This run uses the IHP SG13G2 PDK with a modified .lib file. The gates' delay, capacitance and power values were changed, so the results differ from those of the original IHP SG13G2. The other PDK files (.lef, .gds, wire RC) are unchanged.

### src/rtl/issue_dual_queue_if.sv
// Decode <-> issue-queue <-> issue-stage handshake bundle.
// master: decode/issue side (drives decoded sets, flush, stalls).
// slave : the issue queue itself.
interface issue_dual_queue_if;
  typedef struct packed {
    logic [31:0] pc;
    logic [9:0]  inst_type;   // 10'h001 = simple ALU op
    logic        rf_we;
    logic [4:0]  rf_rd;
    logic [4:0]  rf_raddr1;
    logic [4:0]  rf_raddr2;
    logic [2:0]  br_type;     // nonzero = branch
    logic        o_valid;
  } pc_set_t;

  pc_set_t d_set1, d_set2, i_set1, i_set2;
  logic    buffer_full, flush_BR, stall_DCache, stall_div;

  modport master (output d_set1, d_set2, flush_BR, stall_DCache, stall_div,
                  input  buffer_full, i_set1, i_set2);
  modport slave  (input  d_set1, d_set2, flush_BR, stall_DCache, stall_div,
                  output buffer_full, i_set1, i_set2);
endinterface

### src/rtl/issue_dual_queue.sv
// Dual-push / dual-pop circular instruction buffer between decode and issue.
// Head pair is checked against the dual-issue pairing rules each cycle.
// Optional: define ISSUE_PERF_CNT_EN to add issue/dual/full perf counters.
module issue_dual_queue #(
  parameter int DEPTH = 8,
  parameter int PTR_W = $clog2(DEPTH)
) (
  input  logic                 clk,
  input  logic                 rstn,
  issue_dual_queue_if.slave    bus
`ifdef ISSUE_PERF_CNT_EN
  ,
  output logic [31:0]          perf_issue_cycles,
  output logic [31:0]          perf_dual_cycles,
  output logic [31:0]          perf_full_cycles
`endif
);
  localparam int CNT_W = PTR_W + 1;

  // Same layout as the interface struct, so plain assignment converts.
  typedef struct packed {
    logic [31:0] pc;
    logic [9:0]  inst_type;
    logic        rf_we;
    logic [4:0]  rf_rd;
    logic [4:0]  rf_raddr1;
    logic [4:0]  rf_raddr2;
    logic [2:0]  br_type;
    logic        o_valid;
  } entry_t;

  entry_t             mem_q [DEPTH];
  entry_t             mem_d [DEPTH];
  logic [PTR_W-1:0]   wr_ptr_q, wr_ptr_d, rd_ptr_q, rd_ptr_d;
  logic [CNT_W-1:0]   count_q, count_d;

  entry_t             d1, d2, h1, h2, o1, o2;
  logic               full, stall, flush, v1, v2, pair_ok;
  logic [CNT_W-1:0]   n_push, n_pop;

  assign d1    = bus.d_set1;
  assign d2    = bus.d_set2;
  assign flush = bus.flush_BR;
  assign stall = bus.stall_DCache | bus.stall_div;

  assign bus.i_set1      = o1;
  assign bus.i_set2      = o2;
  assign bus.buffer_full = full;

  // Head pair, pairing rules, push/pop amounts and next-state pointers.
  always_comb begin
    h1 = mem_q[rd_ptr_q];
    h2 = mem_q[rd_ptr_q + PTR_W'(1)];
    // Only pipe B takes non-ALU ops; RAW/WAW within the pair; branch issues alone.
    pair_ok = (h1.inst_type == 10'h001 || h2.inst_type == 10'h001)
           && !(h1.rf_we && h1.rf_rd != 5'd0 &&
                (h1.rf_rd == h2.rf_raddr1 || h1.rf_rd == h2.rf_raddr2))
           && !(h1.rf_we && h2.rf_we && h1.rf_rd != 5'd0 && h1.rf_rd == h2.rf_rd)
           && (h1.br_type == 3'd0);
    full = count_q > CNT_W'(DEPTH - 2);
    v1   = (count_q != '0) && !flush;
    v2   = v1 && (count_q >= CNT_W'(2)) && pair_ok;
    o1   = h1;
    o1.o_valid = v1;
    o2   = h2;
    o2.o_valid = v2;

    // Flush already zeroes v1/v2, so only stall gates the pop.
    n_pop = stall ? '0 : (CNT_W'(v1) + CNT_W'(v2));

    // A lone valid set (either slot) is compacted into wr_ptr.
    mem_d  = mem_q;
    n_push = '0;
    if (!full && !flush) begin
      if (d1.o_valid && d2.o_valid) begin
        mem_d[wr_ptr_q]              = d1;
        mem_d[wr_ptr_q + PTR_W'(1)]  = d2;
        n_push = CNT_W'(2);
      end else if (d1.o_valid) begin
        mem_d[wr_ptr_q] = d1;
        n_push = CNT_W'(1);
      end else if (d2.o_valid) begin
        mem_d[wr_ptr_q] = d2;
        n_push = CNT_W'(1);
      end
    end

    wr_ptr_d = wr_ptr_q + PTR_W'(n_push);
    rd_ptr_d = flush ? wr_ptr_q : rd_ptr_q + PTR_W'(n_pop);
    count_d  = flush ? '0 : count_q + n_push - n_pop;
  end

  // Pointer and occupancy state.
  always_ff @(posedge clk or negedge rstn) begin
    if (!rstn) begin
      wr_ptr_q <= '0;
      rd_ptr_q <= '0;
      count_q  <= '0;
    end else begin
      wr_ptr_q <= wr_ptr_d;
      rd_ptr_q <= rd_ptr_d;
      count_q  <= count_d;
    end
  end

  // Entry storage; contents are meaningless until written, so no reset.
  always_ff @(posedge clk) begin
    mem_q <= mem_d;
  end

`ifdef ISSUE_PERF_CNT_EN
  logic [31:0] issue_q, issue_d, dual_q, dual_d, fullc_q, fullc_d;

  // Perf counters; free-running, wrap at 2^32.
  always_comb begin
    issue_d = issue_q + ((!stall && v1) ? 32'd1 : 32'd0);
    dual_d  = dual_q  + ((!stall && v2) ? 32'd1 : 32'd0);
    fullc_d = fullc_q + (full ? 32'd1 : 32'd0);
  end

  // Perf counter registers.
  always_ff @(posedge clk or negedge rstn) begin
    if (!rstn) begin
      issue_q <= '0;
      dual_q  <= '0;
      fullc_q <= '0;
    end else begin
      issue_q <= issue_d;
      dual_q  <= dual_d;
      fullc_q <= fullc_d;
    end
  end

  assign perf_issue_cycles = issue_q;
  assign perf_dual_cycles  = dual_q;
  assign perf_full_cycles  = fullc_q;
`endif

endmodule

### src/flat_wrapper.sv
// flat-port wrapper written by rule: the top's interface ports become plain ports
module issue_dual_queue_flat 
#(
  parameter int DEPTH = 8,
  parameter int PTR_W = $clog2(DEPTH)
)
  (clk, rstn, bus_d_set1, bus_d_set2, bus_flush_BR, bus_stall_DCache, bus_stall_div, bus_buffer_full, bus_i_set1, bus_i_set2);
  issue_dual_queue_if bus_i ();
  input  logic clk;
  input  logic rstn;
  input wire logic [$bits(bus_i.d_set1)-1:0] bus_d_set1;
  input wire logic [$bits(bus_i.d_set2)-1:0] bus_d_set2;
  input wire logic [$bits(bus_i.flush_BR)-1:0] bus_flush_BR;
  input wire logic [$bits(bus_i.stall_DCache)-1:0] bus_stall_DCache;
  input wire logic [$bits(bus_i.stall_div)-1:0] bus_stall_div;
  output wire logic [$bits(bus_i.buffer_full)-1:0] bus_buffer_full;
  output wire logic [$bits(bus_i.i_set1)-1:0] bus_i_set1;
  output wire logic [$bits(bus_i.i_set2)-1:0] bus_i_set2;
  assign bus_i.d_set1 = bus_d_set1;
  assign bus_i.d_set2 = bus_d_set2;
  assign bus_i.flush_BR = bus_flush_BR;
  assign bus_i.stall_DCache = bus_stall_DCache;
  assign bus_i.stall_div = bus_stall_div;
  assign bus_buffer_full = bus_i.buffer_full;
  assign bus_i_set1 = bus_i.i_set1;
  assign bus_i_set2 = bus_i.i_set2;
  issue_dual_queue #(.DEPTH(DEPTH), .PTR_W(PTR_W)) u_core (.clk(clk), .rstn(rstn), .bus(bus_i));
endmodule
### config.mk
export PLATFORM = ihp-sg13g2
export DESIGN_NAME = issue_dual_queue_flat
export DESIGN_NICKNAME = d
export VERILOG_FILES = /design/src/rtl/issue_dual_queue_if.sv /design/src/rtl/issue_dual_queue.sv /design/src/flat_wrapper.sv
export SDC_FILE = /design/constraint.sdc
export NUM_CORES = 2
export LEC_CHECK = 0
export ABC_AREA = 1
export BUFFER_PORTS_ARGS = -buffer_cell sg13g2_buf_4
export CORE_UTILIZATION = 40
export DETAILED_ROUTE_END_ITERATION = 6
export GPL_TIMING_DRIVEN = 0
export LIB_FILES = /design/modified/sg13g2_stdcell_typ_1p20V_25C.lib
export REMOVE_ABC_BUFFERS = 1
export SYNTH_ARGS = -nofsm -noshare
export SYNTH_HDL_FRONTEND = slang
export SYNTH_SLANG_ARGS = --single-unit
### constraint.sdc
create_clock -name clk -period 2.65 [get_ports clk]
set_input_delay 0.53 -clock clk [delete_from_list [all_inputs] [get_ports clk]]
set_output_delay 0.53 -clock clk [all_outputs]
set_load 0.005 [all_outputs]
### ihp-sg13g2_excerpts/config.mk
# From ihp-sg13g2/config.mk (excerpt)
# A value set with ?= is a default, which the design's own settings replace.
export DONT_USE_CELLS += \
sg13g2_lgcp_1 \
sg13g2_sighold \
sg13g2_slgcp_1 \
sg13g2_dfrbp_2
export CORE_MARGIN ?= 17.5
export PLACE_DENSITY ?= 0.65
export MIN_ROUTING_LAYER    ?= Metal2
export MAX_ROUTING_LAYER    ?= Metal5
### ihp-sg13g2_excerpts/tech.lef
# From ihp-sg13g2/lef/sg13g2_tech.lef (excerpt)
LAYER Metal2
  TYPE ROUTING ;
  DIRECTION VERTICAL ;
  PITCH 0.48 ;
  WIDTH 0.20 ;
END Metal2
LAYER Metal3
  TYPE ROUTING ;
  DIRECTION HORIZONTAL ;
  PITCH 0.42 ;
  WIDTH 0.20 ;
END Metal3
LAYER Metal4
  TYPE ROUTING ;
  DIRECTION VERTICAL ;
  PITCH 0.48 ;
  WIDTH 0.20 ;
END Metal4
LAYER Metal5
  TYPE ROUTING ;
  DIRECTION HORIZONTAL ;
  PITCH 0.42 ;
  WIDTH 0.20 ;
END Metal5
# From ihp-sg13g2/lef/sg13g2_stdcell.lef (excerpt)
SITE CoreSite
  CLASS CORE ;
  SIZE 0.48 BY 3.78 ;
END CoreSite
### ihp-sg13g2_excerpts/setRC.tcl
# From ihp-sg13g2/setRC.tcl (excerpt)
# kohm/um and pF/um, for estimates until the routed wires are extracted.
set_layer_rc -layer Metal2 -resistance 2.53519E-03 -capacitance 1.69121E-04
set_layer_rc -layer Metal3 -resistance 1.54329E-03 -capacitance 1.82832E-04
set_layer_rc -layer Metal4 -resistance 6.31424E-04 -capacitance 1.66454E-04
set_layer_rc -layer Metal5 -resistance 6.84051E-04 -capacitance 8.57431E-05
set_wire_rc -signal -resistance 2.07259E-03 -capacitance 1.73072E-04
set_wire_rc -clock -resistance 2.48603E-03 -capacitance 1.44812E-04
### ihp-sg13g2_excerpts/modified/cells.lib
/* modified .lib (not the original values) */
/* Excerpt of the modified library that the flow read. It holds, for a selection of cell families,
   the type with the most instances after synthesis. It also covers part of the worst setup path
   after synthesis. Delay tables are given for some arcs of that path, cut to the rows and columns
   near its slews and loads. Of an arc's conditions, only those that set its delay on the path are
   kept. Further tables are examples, with their first few index points only. Other cells,
   attributes and tables are omitted. */
/* /design/modified/sg13g2_stdcell_typ_1p20V_25C.lib (modified) */
library (sg13g2_stdcell_typ_1p20V_25C) {
  delay_model : table_lookup;
  capacitive_load_unit (1,pf);
  leakage_power_unit : "1pW";
  time_unit : "1ns";
  voltage_unit : "1V";
  nom_voltage : 1.2;
  power_lut_template (POWER_7x7ds1) {
    variable_1 : input_transition_time;
    variable_2 : total_output_net_capacitance;
  }
  lu_table_template (TIMING_DELAY_7x7ds1) {
    variable_1 : input_net_transition;
    variable_2 : total_output_net_capacitance;
  }
  power_lut_template (passive_POWER_7x1ds1) {
    variable_1 : input_transition_time;
  }
  cell (sg13g2_a21oi_1) {
    area : 9.072;
    cell_leakage_power : 70.9757;
    pin (Y) {
      direction : "output";
      function : "!((A1*A2)+B1)";
      max_capacitance : 0.3;
    }
    pin (A1) {
      direction : "input";
      capacitance : 0.00346601;
    }
    pin (A2) {
      direction : "input";
      capacitance : 0.00350691;
    }
    pin (B1) {
      direction : "input";
      capacitance : 0.00331003;
    }
  }
  cell (sg13g2_a221oi_1) {
    area : 14.5152;
    pin (Y) {
      direction : "output";
      function : "!((A1*A2)+(B1*B2)+C1)";
      max_capacitance : 0.3;
      timing () {
        related_pin : "A2";
        timing_sense : negative_unate;
        timing_type : combinational;
        when : "(A1 * !B1 * !B2 * !C1)";
        cell_fall (TIMING_DELAY_7x7ds1) {
          index_1 ("0.0186, 0.0966, 0.174, 0.3294");
          index_2 ("0.001, 0.0234");
          values ( \
            "0.0353297, 0.0994016", \
            "0.0565718, 0.123303", \
            "0.0717274, 0.144688", \
            "0.0945638, 0.180636" \
          );
        }
      }
    }
    pin (A1) {
      direction : "input";
      capacitance : 0.00341153;
    }
    pin (A2) {
      direction : "input";
      capacitance : 0.00345284;
    }
    pin (B1) {
      direction : "input";
      capacitance : 0.00336321;
    }
    pin (B2) {
      direction : "input";
      capacitance : 0.00347368;
    }
    pin (C1) {
      direction : "input";
      capacitance : 0.00328429;
    }
  }
  cell (sg13g2_and3_1) {
    area : 12.7008;
    cell_leakage_power : 54.2649;
    pin (X) {
      direction : "output";
      function : "(A*B*C)";
      max_capacitance : 0.3;
      timing () {
        related_pin : "A";
        timing_sense : positive_unate;
        timing_type : combinational;
        cell_rise (TIMING_DELAY_7x7ds1) {
          index_1 ("0.0186, 0.0966");
          index_2 ("0.001, 0.0234");
          values ( \
            "0.0728193, 0.134061", \
            "0.098577, 0.160233" \
          );
        }
      }
    }
    pin (A) {
      direction : "input";
      capacitance : 0.00235822;
    }
    pin (B) {
      direction : "input";
      capacitance : 0.0023384;
    }
    pin (C) {
      direction : "input";
      capacitance : 0.00234591;
    }
  }
  cell (sg13g2_buf_1) {
    area : 7.2576;
    cell_leakage_power : 41.9205;
    pin (X) {
      direction : "output";
      function : "A";
      max_capacitance : 0.3;
      timing () {
        related_pin : "A";
        timing_sense : positive_unate;
        timing_type : combinational;
        cell_rise (TIMING_DELAY_7x7ds1) {
          index_1 ("0.0186, 0.0966, 0.174");
          index_2 ("0.0234, 0.039, 0.0648");
          values ( \
            "0.0910989, 0.125524, 0.182347", \
            "0.11789, 0.152371, 0.209105", \
            "0.134915, 0.169331, 0.22616" \
          );
        }
      }
    }
    pin (A) {
      direction : "input";
      capacitance : 0.00239919;
    }
  }
  cell (sg13g2_buf_16) {
    area : 45.36;
    pin (X) {
      direction : "output";
      function : "A";
      max_capacitance : 4.8;
      timing () {
        related_pin : "A";
        timing_sense : positive_unate;
        timing_type : combinational;
        cell_rise (TIMING_DELAY_7x7ds1) {
          index_1 ("0.0186, 0.0966, 0.174");
          index_2 ("0.001, 0.3744");
          values ( \
            "0.044216, 0.102654", \
            "0.0739519, 0.133333", \
            "0.0932405, 0.154214" \
          );
        }
      }
    }
    pin (A) {
      direction : "input";
      capacitance : 0.0180729;
    }
  }
  cell (sg13g2_dfrbpq_1) {
    area : 48.9888;
    cell_leakage_power : 229.732;
    pin (Q) {
      direction : "output";
      function : "IQ";
      max_capacitance : 0.3;
      timing () {
        related_pin : "CLK";
        timing_sense : non_unate;
        timing_type : rising_edge;
        cell_fall (TIMING_DELAY_7x7ds1) {
          index_1 ("0.0186, 0.0966");
          index_2 ("0.001, 0.0234");
          values ( \
            "0.118799, 0.161021", \
            "0.147758, 0.190077" \
          );
        }
      }
    }
    pin (CLK) {
      direction : "input";
      capacitance : 0.00360058;
      internal_power () {
        rise_power (passive_POWER_7x1ds1) {
          index_1 ("0.0186, 0.0966, 0.174");
          values ( \
            "0.00894791, 0.00863501, 0.00865639" \
          );
        }
      }
    }
    pin (D) {
      direction : "input";
      capacitance : 0.00184551;
    }
    pin (RESET_B) {
      direction : "input";
      capacitance : 0.00661266;
    }
    ff (IQ,IQN) {
      clear : "RESET_B'";
      clocked_on : "CLK";
      next_state : "D";
    }
  }
  cell (sg13g2_inv_1) {
    area : 5.4432;
    cell_leakage_power : 32.7617;
    pin (Y) {
      direction : "output";
      function : "!(A)";
      max_capacitance : 0.3;
      timing () {
        related_pin : "A";
        timing_sense : negative_unate;
        timing_type : combinational;
        cell_rise (TIMING_DELAY_7x7ds1) {
          index_1 ("0.0186, 0.0966");
          index_2 ("0.001, 0.0234");
          values ( \
            "0.0220042, 0.0908397", \
            "0.0426217, 0.136296" \
          );
        }
      }
    }
    pin (A) {
      direction : "input";
      capacitance : 0.00338359;
    }
  }
  cell (sg13g2_nand2_1) {
    area : 7.2576;
    cell_leakage_power : 43.8726;
    pin (Y) {
      direction : "output";
      function : "!(A*B)";
      max_capacitance : 0.3;
      timing () {
        related_pin : "A";
        timing_sense : negative_unate;
        timing_type : combinational;
        cell_rise (TIMING_DELAY_7x7ds1) {
          index_1 ("0.0186, 0.0966, 0.174");
          index_2 ("0.001, 0.0234");
          values ( \
            "0.0143123, 0.054722", \
            "0.0275345, 0.0815932", \
            "0.034133, 0.102884" \
          );
        }
      }
      internal_power () {
        related_pin : "B";
        rise_power (POWER_7x7ds1) {
          index_1 ("0.0186, 0.0966");
          index_2 ("0.001, 0.0234");
          values ( \
            "0.00249359, 0.0026822", \
            "0.00229858, 0.00250818" \
          );
        }
      }
    }
    pin (A) {
      direction : "input";
      capacitance : 0.00375171;
    }
    pin (B) {
      direction : "input";
      capacitance : 0.00387156;
    }
  }
  cell (sg13g2_nor2_2) {
    area : 10.8864;
    pin (Y) {
      direction : "output";
      function : "!(A+B)";
      max_capacitance : 0.3;
      timing () {
        related_pin : "A";
        timing_sense : negative_unate;
        timing_type : combinational;
        cell_rise (TIMING_DELAY_7x7ds1) {
          index_1 ("0.0186, 0.0966");
          index_2 ("0.001, 0.0234");
          values ( \
            "0.0456977, 0.123195", \
            "0.0727646, 0.158802" \
          );
        }
      }
    }
    pin (A) {
      direction : "input";
      capacitance : 0.00568725;
    }
    pin (B) {
      direction : "input";
      capacitance : 0.00549223;
    }
  }
  cell (sg13g2_nor3_1) {
    area : 9.072;
    cell_leakage_power : 53.2471;
    pin (Y) {
      direction : "output";
      function : "!(A+B+C)";
      max_capacitance : 0.3;
    }
    pin (A) {
      direction : "input";
      capacitance : 0.00295076;
    }
    pin (B) {
      direction : "input";
      capacitance : 0.00296181;
    }
    pin (C) {
      direction : "input";
      capacitance : 0.00284078;
    }
  }
  cell (sg13g2_o21ai_1) {
    area : 9.072;
    cell_leakage_power : 54.4552;
    pin (Y) {
      direction : "output";
      function : "!((A1+A2)*B1)";
      max_capacitance : 0.3;
      timing () {
        related_pin : "A1";
        timing_sense : negative_unate;
        timing_type : combinational;
        cell_rise (TIMING_DELAY_7x7ds1) {
          index_1 ("0.0186, 0.0966");
          index_2 ("0.001, 0.0234, 0.039");
          values ( \
            "0.0561469, 0.187847, 0.278027", \
            "0.0800926, 0.215067, 0.305484" \
          );
        }
      }
      internal_power () {
        related_pin : "B1";
        rise_power (POWER_7x7ds1) {
          index_1 ("0.0186, 0.0966, 0.174");
          index_2 ("0.001, 0.0234, 0.039");
          values ( \
            "0.00181245, 0.00236207, 0.00235391", \
            "0.00164831, 0.00210947, 0.00215118", \
            "0.001807, 0.00195466, 0.00210059" \
          );
        }
      }
    }
    pin (A1) {
      direction : "input";
      capacitance : 0.0030344;
    }
    pin (A2) {
      direction : "input";
      capacitance : 0.00300654;
    }
    pin (B1) {
      direction : "input";
      capacitance : 0.00288867;
    }
  }
  cell (sg13g2_or3_1) {
    area : 12.7008;
    cell_leakage_power : 80.4692;
    pin (X) {
      direction : "output";
      function : "(A+B+C)";
      max_capacitance : 0.3;
      timing () {
        related_pin : "A";
        timing_sense : positive_unate;
        timing_type : combinational;
        cell_rise (TIMING_DELAY_7x7ds1) {
          index_1 ("0.0186, 0.0966, 0.174");
          index_2 ("0.001, 0.0234");
          values ( \
            "0.0419617, 0.0859281", \
            "0.0685373, 0.11276", \
            "0.0866053, 0.131538" \
          );
        }
      }
    }
    pin (A) {
      direction : "input";
      capacitance : 0.00272394;
    }
    pin (B) {
      direction : "input";
      capacitance : 0.00265401;
    }
    pin (C) {
      direction : "input";
      capacitance : 0.00252323;
    }
  }
  cell (sg13g2_tiehi) {
    area : 7.2576;
    cell_leakage_power : 41.8076;
    pin (L_HI) {
      direction : "output";
      function : "1";
    }
  }
  cell (sg13g2_xnor2_1) {
    area : 14.5152;
    cell_leakage_power : 89.5928;
    pin (Y) {
      direction : "output";
      function : "!(A^B)";
      max_capacitance : 0.3;
      timing () {
        related_pin : "A";
        timing_sense : non_unate;
        timing_type : combinational;
        cell_rise (TIMING_DELAY_7x7ds1) {
          index_1 ("0.0186, 0.0966");
          index_2 ("0.001, 0.0234");
          values ( \
            "0.0407971, 0.139811", \
            "0.0614534, 0.163937" \
          );
        }
      }
    }
    pin (A) {
      direction : "input";
      capacitance : 0.00646506;
    }
    pin (B) {
      direction : "input";
      capacitance : 0.00585156;
    }
  }
}
Results with the modified .lib:
Word-level counts from Yosys, hierarchy flattened:

Index checks and enable logic that the tools add are counted.

* word-level logic and storage cells: 141
* bits of input ports: 129
* output and inout port bits: 125
* bits in registers: 506

* muxes and demuxes: 23
* eq/ne operators: 5
* $lt $le $gt $ge: 8
* bitwise gates (word level): 5
* add/subtract/negate cells: 7
* reductions and logical operators: 26

Operators with widths (count)
* bitwise mux 496 bit: 3
* 2-to-1 mux 496 bit: 3
* binary-select mux 62 bit (select 3 bit): 2
* demux 62 bit (select 3 bit): 2
* 2-to-1 mux 62 bit: 6
* equality test 10 x 1 -> 1 bit, second input constant: 2
* 2-to-1 mux 4 bit: 5
* greater-or-equal comparator 4 bit, second input constant: 4
* inverter 3 -> 4 bit: 4
* equality test 5 bit: 3
* logical AND 1 bit: 15
* < comparator 4 x 1 -> 1 bit, second input constant: 2
* adder 3 x 1 -> 3 bit, second input constant: 2
* adder 3 bit: 2
* nonzero test 5 bit: 1
* adder 4 bit: 1
* greater-or-equal comparator 4 x 2 -> 1 bit, second input constant: 1
* > comparator 4 x 3 -> 1 bit, second input constant: 1
* logical NOT 1 bit: 4
* nonzero test 4 bit: 1
* subtractor 4 bit: 1
* logical NOT 3 bit: 1
* 2-to-1 mux 3 bit: 1
* nonzero test 3 bit: 1
* 5 further kinds: 6

Longest topological paths before layout:

* depth after elaboration: 17
* gate-level depth with buffers: 28
* depth with buffers taken out: 24

Least setup slack after synthesis:

OpenSTA, ideal clock, no wires.

* path kind: reg2out
* start: register u_core.rd_ptr_q[0]
* end: output port bus_i_set1[51]
* data required time: 2120 ps
* cell stages (with the launch flop): 14
* path buffers: 10
* path slack: 1003 ps
* arrival: 1117 ps
* path through: dfrbpq_1 buf_16 buf_16 nor2_2 buf_8 buf_16 buf_16 buf_16 buf_2 buf_2 buf_2 buf_1 a221oi_1 a21oi_1

* word-level cells in the longest chain between the ends: 4

RTL lines
* from (decl): line issue_dual_queue.sv:34 `logic [PTR_W-1:0] wr_ptr_q, wr_ptr_d, rd_ptr_q, rd_ptr_d;`
* from (signal assigned): line issue_dual_queue.sv:101 `rd_ptr_q <= rd_ptr_d;`
* inverter 3 -> 4 bit (implied by the code): line issue_dual_queue.sv:52 `h1 = mem_q[rd_ptr_q];`
* binary-select mux 62 bit (select 3 bit): line issue_dual_queue.sv:52
* 2-to-1 mux 62 bit (implied by the code) (2 in series): line issue_dual_queue.sv:52
* to (decl): line flat_wrapper.sv:17 `output wire logic [$bits(bus_i.i_set1)-1:0] bus_i_set1;`

Every way passes these cells. The select of a mux whose other input is x is not followed.

Worst setup path after layout:

* start: input port bus_d_set1[0]
* end: register u_core.mem_q[237] (netlist name)

* word-level cells in the longest chain between the ends: 3

RTL lines
* from (decl): line flat_wrapper.sv:11 `input wire logic [$bits(bus_i.d_set1)-1:0] bus_d_set1;`
* logical AND 1 bit: line issue_dual_queue.sv:75 `if (d1.o_valid && d2.o_valid) begin`
* nonzero test 3 bit (no source line)
* AND reduction 2 bit (no source line)
* to (signal assigned): line issue_dual_queue.sv:108 `mem_q <= mem_d;`
* to (decl): line issue_dual_queue.sv:32 `entry_t mem_q [DEPTH];`

Parallel ways exist; a longest one is shown, timed or not.
A chain may end at the register's enable or synchronous reset.

Cells and area after synthesis, for the excerpt's cell types:

Cells by type
* o21ai_1: count 1327, total area 12038.5 µm²
* nand2_1: count 1157, total area 8397.0 µm²
* inv_1: count 843, total area 4588.6 µm²
* buf_1: count 559, total area 4057.0 µm²
* dfrbpq_1: count 498, total area 24396.4 µm²
* a21oi_1: count 226, total area 2050.3 µm²
* nor3_1: count 185, total area 1678.3 µm²
* a221oi_1: count 133, total area 1930.5 µm²
* and3_1: count 35, total area 444.5 µm²
* or3_1: count 15, total area 190.5 µm²
* buf_16: count 13, total area 589.7 µm²
* xnor2_1: count 7, total area 101.6 µm²
* nor2_2: count 4, total area 43.5 µm²
* tiehi: count 1, total area 7.3 µm²
* types not in the excerpt (19): count 1492, total area 14889.8 µm²
* all cells: count 6495, total area 75403.7 µm²

Worst setup path after synthesis, arc by arc:

OpenSTA, ideal clock, no wires.

* path kind: reg2out
* launch clock arrival: 0.0000 ns

Arcs
* dfrbpq_1: arc CLK->Q, edge in and out rise->fall, slew at the input 0.0000 ns, load 0.0178 pF, arc delay 0.1435 ns, arrival at the output 0.1435 ns
* buf_16: arc A->X, edge in and out fall->fall, slew at the input 0.0482 ns, load 0.0618 pF, arc delay 0.0696 ns, arrival at the output 0.2130 ns
* buf_16: arc A->X, edge in and out fall->fall, slew at the input 0.0224 ns, load 0.0447 pF, arc delay 0.0574 ns, arrival at the output 0.2705 ns
* nor2_2: arc A->Y, edge in and out fall->rise, slew at the input 0.0193 ns, load 0.0092 pF, arc delay 0.0744 ns, arrival at the output 0.3449 ns
* buf_8: arc A->X, edge in and out rise->rise, slew at the input 0.0650 ns, load 0.0479 pF, arc delay 0.0766 ns, arrival at the output 0.4215 ns
* buf_16: arc A->X, edge in and out rise->rise, slew at the input 0.0307 ns, load 0.0720 pF, arc delay 0.0600 ns, arrival at the output 0.4815 ns
* buf_16: arc A->X, edge in and out rise->rise, slew at the input 0.0254 ns, load 0.0562 pF, arc delay 0.0555 ns, arrival at the output 0.5369 ns
* buf_16: arc A->X, edge in and out rise->rise, slew at the input 0.0222 ns, load 0.0415 pF, arc delay 0.0519 ns, arrival at the output 0.5889 ns
* buf_2: arc A->X, edge in and out rise->rise, slew at the input 0.0193 ns, load 0.0264 pF, arc delay 0.0753 ns, arrival at the output 0.6642 ns
* buf_2: arc A->X, edge in and out rise->rise, slew at the input 0.0508 ns, load 0.0326 pF, arc delay 0.0950 ns, arrival at the output 0.7592 ns
* buf_2: arc A->X, edge in and out rise->rise, slew at the input 0.0609 ns, load 0.0354 pF, arc delay 0.1023 ns, arrival at the output 0.8615 ns
* buf_1: arc A->X, edge in and out rise->rise, slew at the input 0.0652 ns, load 0.0364 pF, arc delay 0.1357 ns, arrival at the output 0.9972 ns
* a221oi_1: arc A2->Y, edge in and out rise->fall, slew at the input 0.1232 ns, load 0.0032 pF, arc delay 0.0686 ns, arrival at the output 1.0658 ns
* a21oi_1: arc B1->Y, edge in and out fall->rise, slew at the input 0.0495 ns, load 0.0050 pF, arc delay 0.0508 ns, arrival at the output 1.1167 ns

* arrival: 1.1167 ns
* data required time: 2.1200 ns
* path slack: 1.0033 ns

Results with the modified .lib:
==> flow_summary.toml <==
[floorplan]
dieArea_um2 = 220000
core_um2 = 187000
initial_core_util = 0.403
dieHeight_um = 469
rows = 114
nWellTaps = 0
ios = 254
die_x_um = 469

[cts]
cts_made_buffers = 80
cts-htree-levels = 4
cts.sinks = 498
clockBufferDepth = 3
cts_tree = "done"
cts.clk_slew.worst_paths_ns = 0.02
insertion_delay_ns = 0.27
cts_hold_buf = 0
cts-root-buf = "buf_16"

[synthesis]
syn_area_um2 = 75400
ys.warnings.count = 1
synthDistinctLibCells = 33
syn_area_per_cell_um2 = 11.6
yosysSeqAreaShare = 0.324
ys_seq_elements = 498
syn-instance-count = 6495

[placed_design]
place_congestion = 0.494
dpl.hpwl_mm = 245
io_buffers = 253
placedCellCount = 7458

[global_routing]
antenna_found_initial = 0
grt.overflow.total = 0
grt_pass1_wl_mm = 436
grt_max_degree = 17
grt.total_usage = 0.182
first_global_vias = 47900

[hold_path]
hold_path.class = "reg -> reg"

[status]
violations = "max-fanout violations, negative setup slack"
status = "finished with violations"

[layout]
nets = 7679
final_cells = 7550
finish.utilization = 0.471
area.growth.synth_to_final_pct = 16.7
n_fill_cell = 11700
antenna_cells = 0
multi_input_area_um2 = 39200
drive_gt1_frac = 0.0899
seq_area_um2 = 24400

[timing]
maxSlewViolCount = 0
fin_ws_ns = -0.0632
fmax_mhz = 369
hold_viol_final = 0
post-route-period-util = 1.02
skew_ns = 0.00622
worst_hold_slack_ns = 0.228
worst_pin_slew_ns = 0.410
fin_crit_ns = 2.71
rsz0062_at_grt = "true"
relSlewSlack = 0.836
drv_fanout = 1
setup_viol = 14

[critical_path]
cp-end-kind = "register"
reg2reg_from = "u_core.wr_ptr_q[2]$_DFF_PN0_"
worstSetupStartpointType = "input port"
path_buf_inv = 13
critical_path.most_common_cell = "buf_2"
critPathTopFamily = "buffers and inverters"
critPathRequiredTime_ns = 2.83
reg2reg_setup_slack_ns = -0.02
cp-endpoint = "u_core.mem_q[237]$_DFFE_PP_"
slowest_delay_ns = 0.19
crit_start = "bus_d_set1[0]"
crit_path_cell_trace = "buf_4 -> buf_2 -> buf_1 -> buf_2 -> o21ai_1 -> buf_2 -> buf_2 -> buf_2 -> inv_1 -> buf_4 -> a21oi_1 -> buf_1 -> buf_2 -> buf_2 -> buf_4 -> o21ai_1 -> a221oi_1 -> a21oi_1"
critical_path_class = "in -> reg"
cp_slowest_cell = "buf_2"
cp.arrival_ns = 2.89
worstRegToRegCells = 18
cp_max_fo = 8
worst-path-stages = 18
r2r-end = "u_core.mem_q[237]$_DFFE_PP_"

[detailed_routing]
drc = 0
firstDrtPassIters = 6
avgRoutedWirePerCell_um = 42.7
dr_wl_metal4_mm = 55.5
metal3_length_mm = 141
antenna_left = 0
wl_mm = 323
dr.first_iter.drc_count = 6704
drt-metal2-wl_mm = 116
route.vias.total = 54000
via_per_inst = 7.16

[pwr]
power_density_nw_per_um2 = 480
ir_worst_vdd_v = 0.0236
power_leakage_nw = 4410

[flow_run]
cap_violations = 0
[cells by family after synthesis]
logic type                Yosys count  share of synthesized area
and+or+nand+nor                  2461                      0.272
AOI/OAI and AO/OA                1899                      0.246
buffers and inverters            1628                      0.157
DFF                               498                      0.324
xor gates and xnor gates            8                    0.00154
other                               1                  0.0000962
[metal layers]
metal / track usage / part of all wire / vias up
Metal1: - / - / 23600
Metal2: 0.380 / 0.36 / 24400
Metal3: 0.291 / 0.44 / 5343
Metal4: 0.0552 / 0.17 / 675
Metal5: 0.0136 / 0.031 / -
[how the worst min path moves through the flow]
| stage | start | endpoint | slack [ns] | cells past startpoint |
|---|---|---|---|---|
| after detailed placement | u_core.mem_q[469]$_DFFE_PP_ | u_core.mem_q[469]$_DFFE_PP_ | 0.22 | 2 |
| final | u_core.mem_q[471]$_DFFE_PP_ | u_core.mem_q[471]$_DFFE_PP_ | 0.23 | 2 |
| after global placement | u_core.mem_q[195]$_DFFE_PP_ | u_core.mem_q[195]$_DFFE_PP_ | 0.22 | 2 |
| after CTS | u_core.mem_q[469]$_DFFE_PP_ | u_core.mem_q[469]$_DFFE_PP_ | 0.23 | 2 |
| after floorplan | u_core.mem_q[443]$_DFFE_PP_ | u_core.mem_q[443]$_DFFE_PP_ | 0.21 | 2 |
| after global routing | u_core.mem_q[288]$_DFFE_PP_ | u_core.mem_q[288]$_DFFE_PP_ | 0.24 | 1 |
[cell usage in the layout, fill, tap and decap left out, types with 17 or more instances in the layout]
cell type	n
buf_4	337
nand2b_1	66
dfrbpq_1	495
and3_1	35
buf_8	32
nand2_2	42
tiehi	488
nand4_1	62
buf_2	129
nand3b_1	22
inv_1	835
nand2_1	1137
buf_16	81
nor3_1	184
a21oi_1	221
o21ai_1	1327
nor2_1	86
buf_1	751
a22oi_1	121
a21o_1	81
inv_2	17
a221oi_1	133
nand3_1	795
[cell usage after synthesis]
cell type	n	area, µm²
o21ai_1	1327	12000
nand2_1	1157	8400
inv_1	843	4590
nand3_1	795	7210
buf_1	559	4060
dfrbpq_1	498	24400
a21oi_1	226	2050
nor3_1	185	1680
a221oi_1	133	1930
a22oi_1	121	1310
buf_2	120	1090
nor2_1	88	639
a21o_1	81	1030
nand2b_1	66	599
nand4_1	62	675
buf_4	37	537
and3_1	35	445
buf_8	34	802
nand2_2	22	240
nand3b_1	22	279
or3_1	15	191
buf_16	13	590
inv_2	13	94.3
a21oi_2	11	160
inv_4	7	76.2
xnor2_1	7	102
or2_1	6	54.4
nor2_2	4	43.5
and2_1	3	27.2
inv_8	2	36.3
nand2b_2	1	14.5
tiehi	1	7.26
xor2_1	1	14.5
[what timing repair did]
| item | 4_1_cts | 5_1_grt |
|---|---|---|
| setup buffers | 23 | 7 |
| setup endpoints to repair | 620 | 226 |
| gates resized for setup | 321 | 99 |
| pin swaps | 11 | 9 |
| hold endpoints to repair | 0 | 0 |
[report_power, final]
part	switching, mW	total [mW]	internal, mW
registers	1.67	13.3	11.7
logic	14.1	21.1	6.99
clock network	2.94	7.77	4.83
total	18.7	42.2	23.5
[through the flow]
step / cell area [µm²] / setup WS, ns / TNS, ns / power, mW
after global routing: 88000 / -0.0617 / -0.0617 / 43.6
after floorplan: 71900 / -5.95 / -2431.86 / 23.0
after detailed placement: 82700 / -2.03 / -674.53 / 32.7
final: 88000 / -0.0632 / -0.287 / 42.2
after global placement: 75500 / -18.08 / -7698.29 / 30.8
after CTS: 87400 / -0.0909 / -0.0909 / 41.0
[tightest hold or removal path, stage by stage, from the launching register on]
cell      delay [ns]
dfrbpq_1        0.14
nand2b_1        0.03
o21ai_1         0.03
[cell type report]
class	count	area share
Inverter	865	0.0549
Multi-Input combinational cell	4368	0.446
Tie cell	488	0.0403
Clock inverter	1	0.000206
Sequential cell	498	0.277
Timing Repair Buffer	1249	0.139
Clock buffer	81	0.0418
[state kept, by name, summed over array words and instances, names as in the netlist]
signal           count
u_core.mem_q       488
u_core.count_q       4
u_core.rd_ptr_q      3
u_core.wr_ptr_q      3
Note: power is estimated with default switching activity, not from simulation.
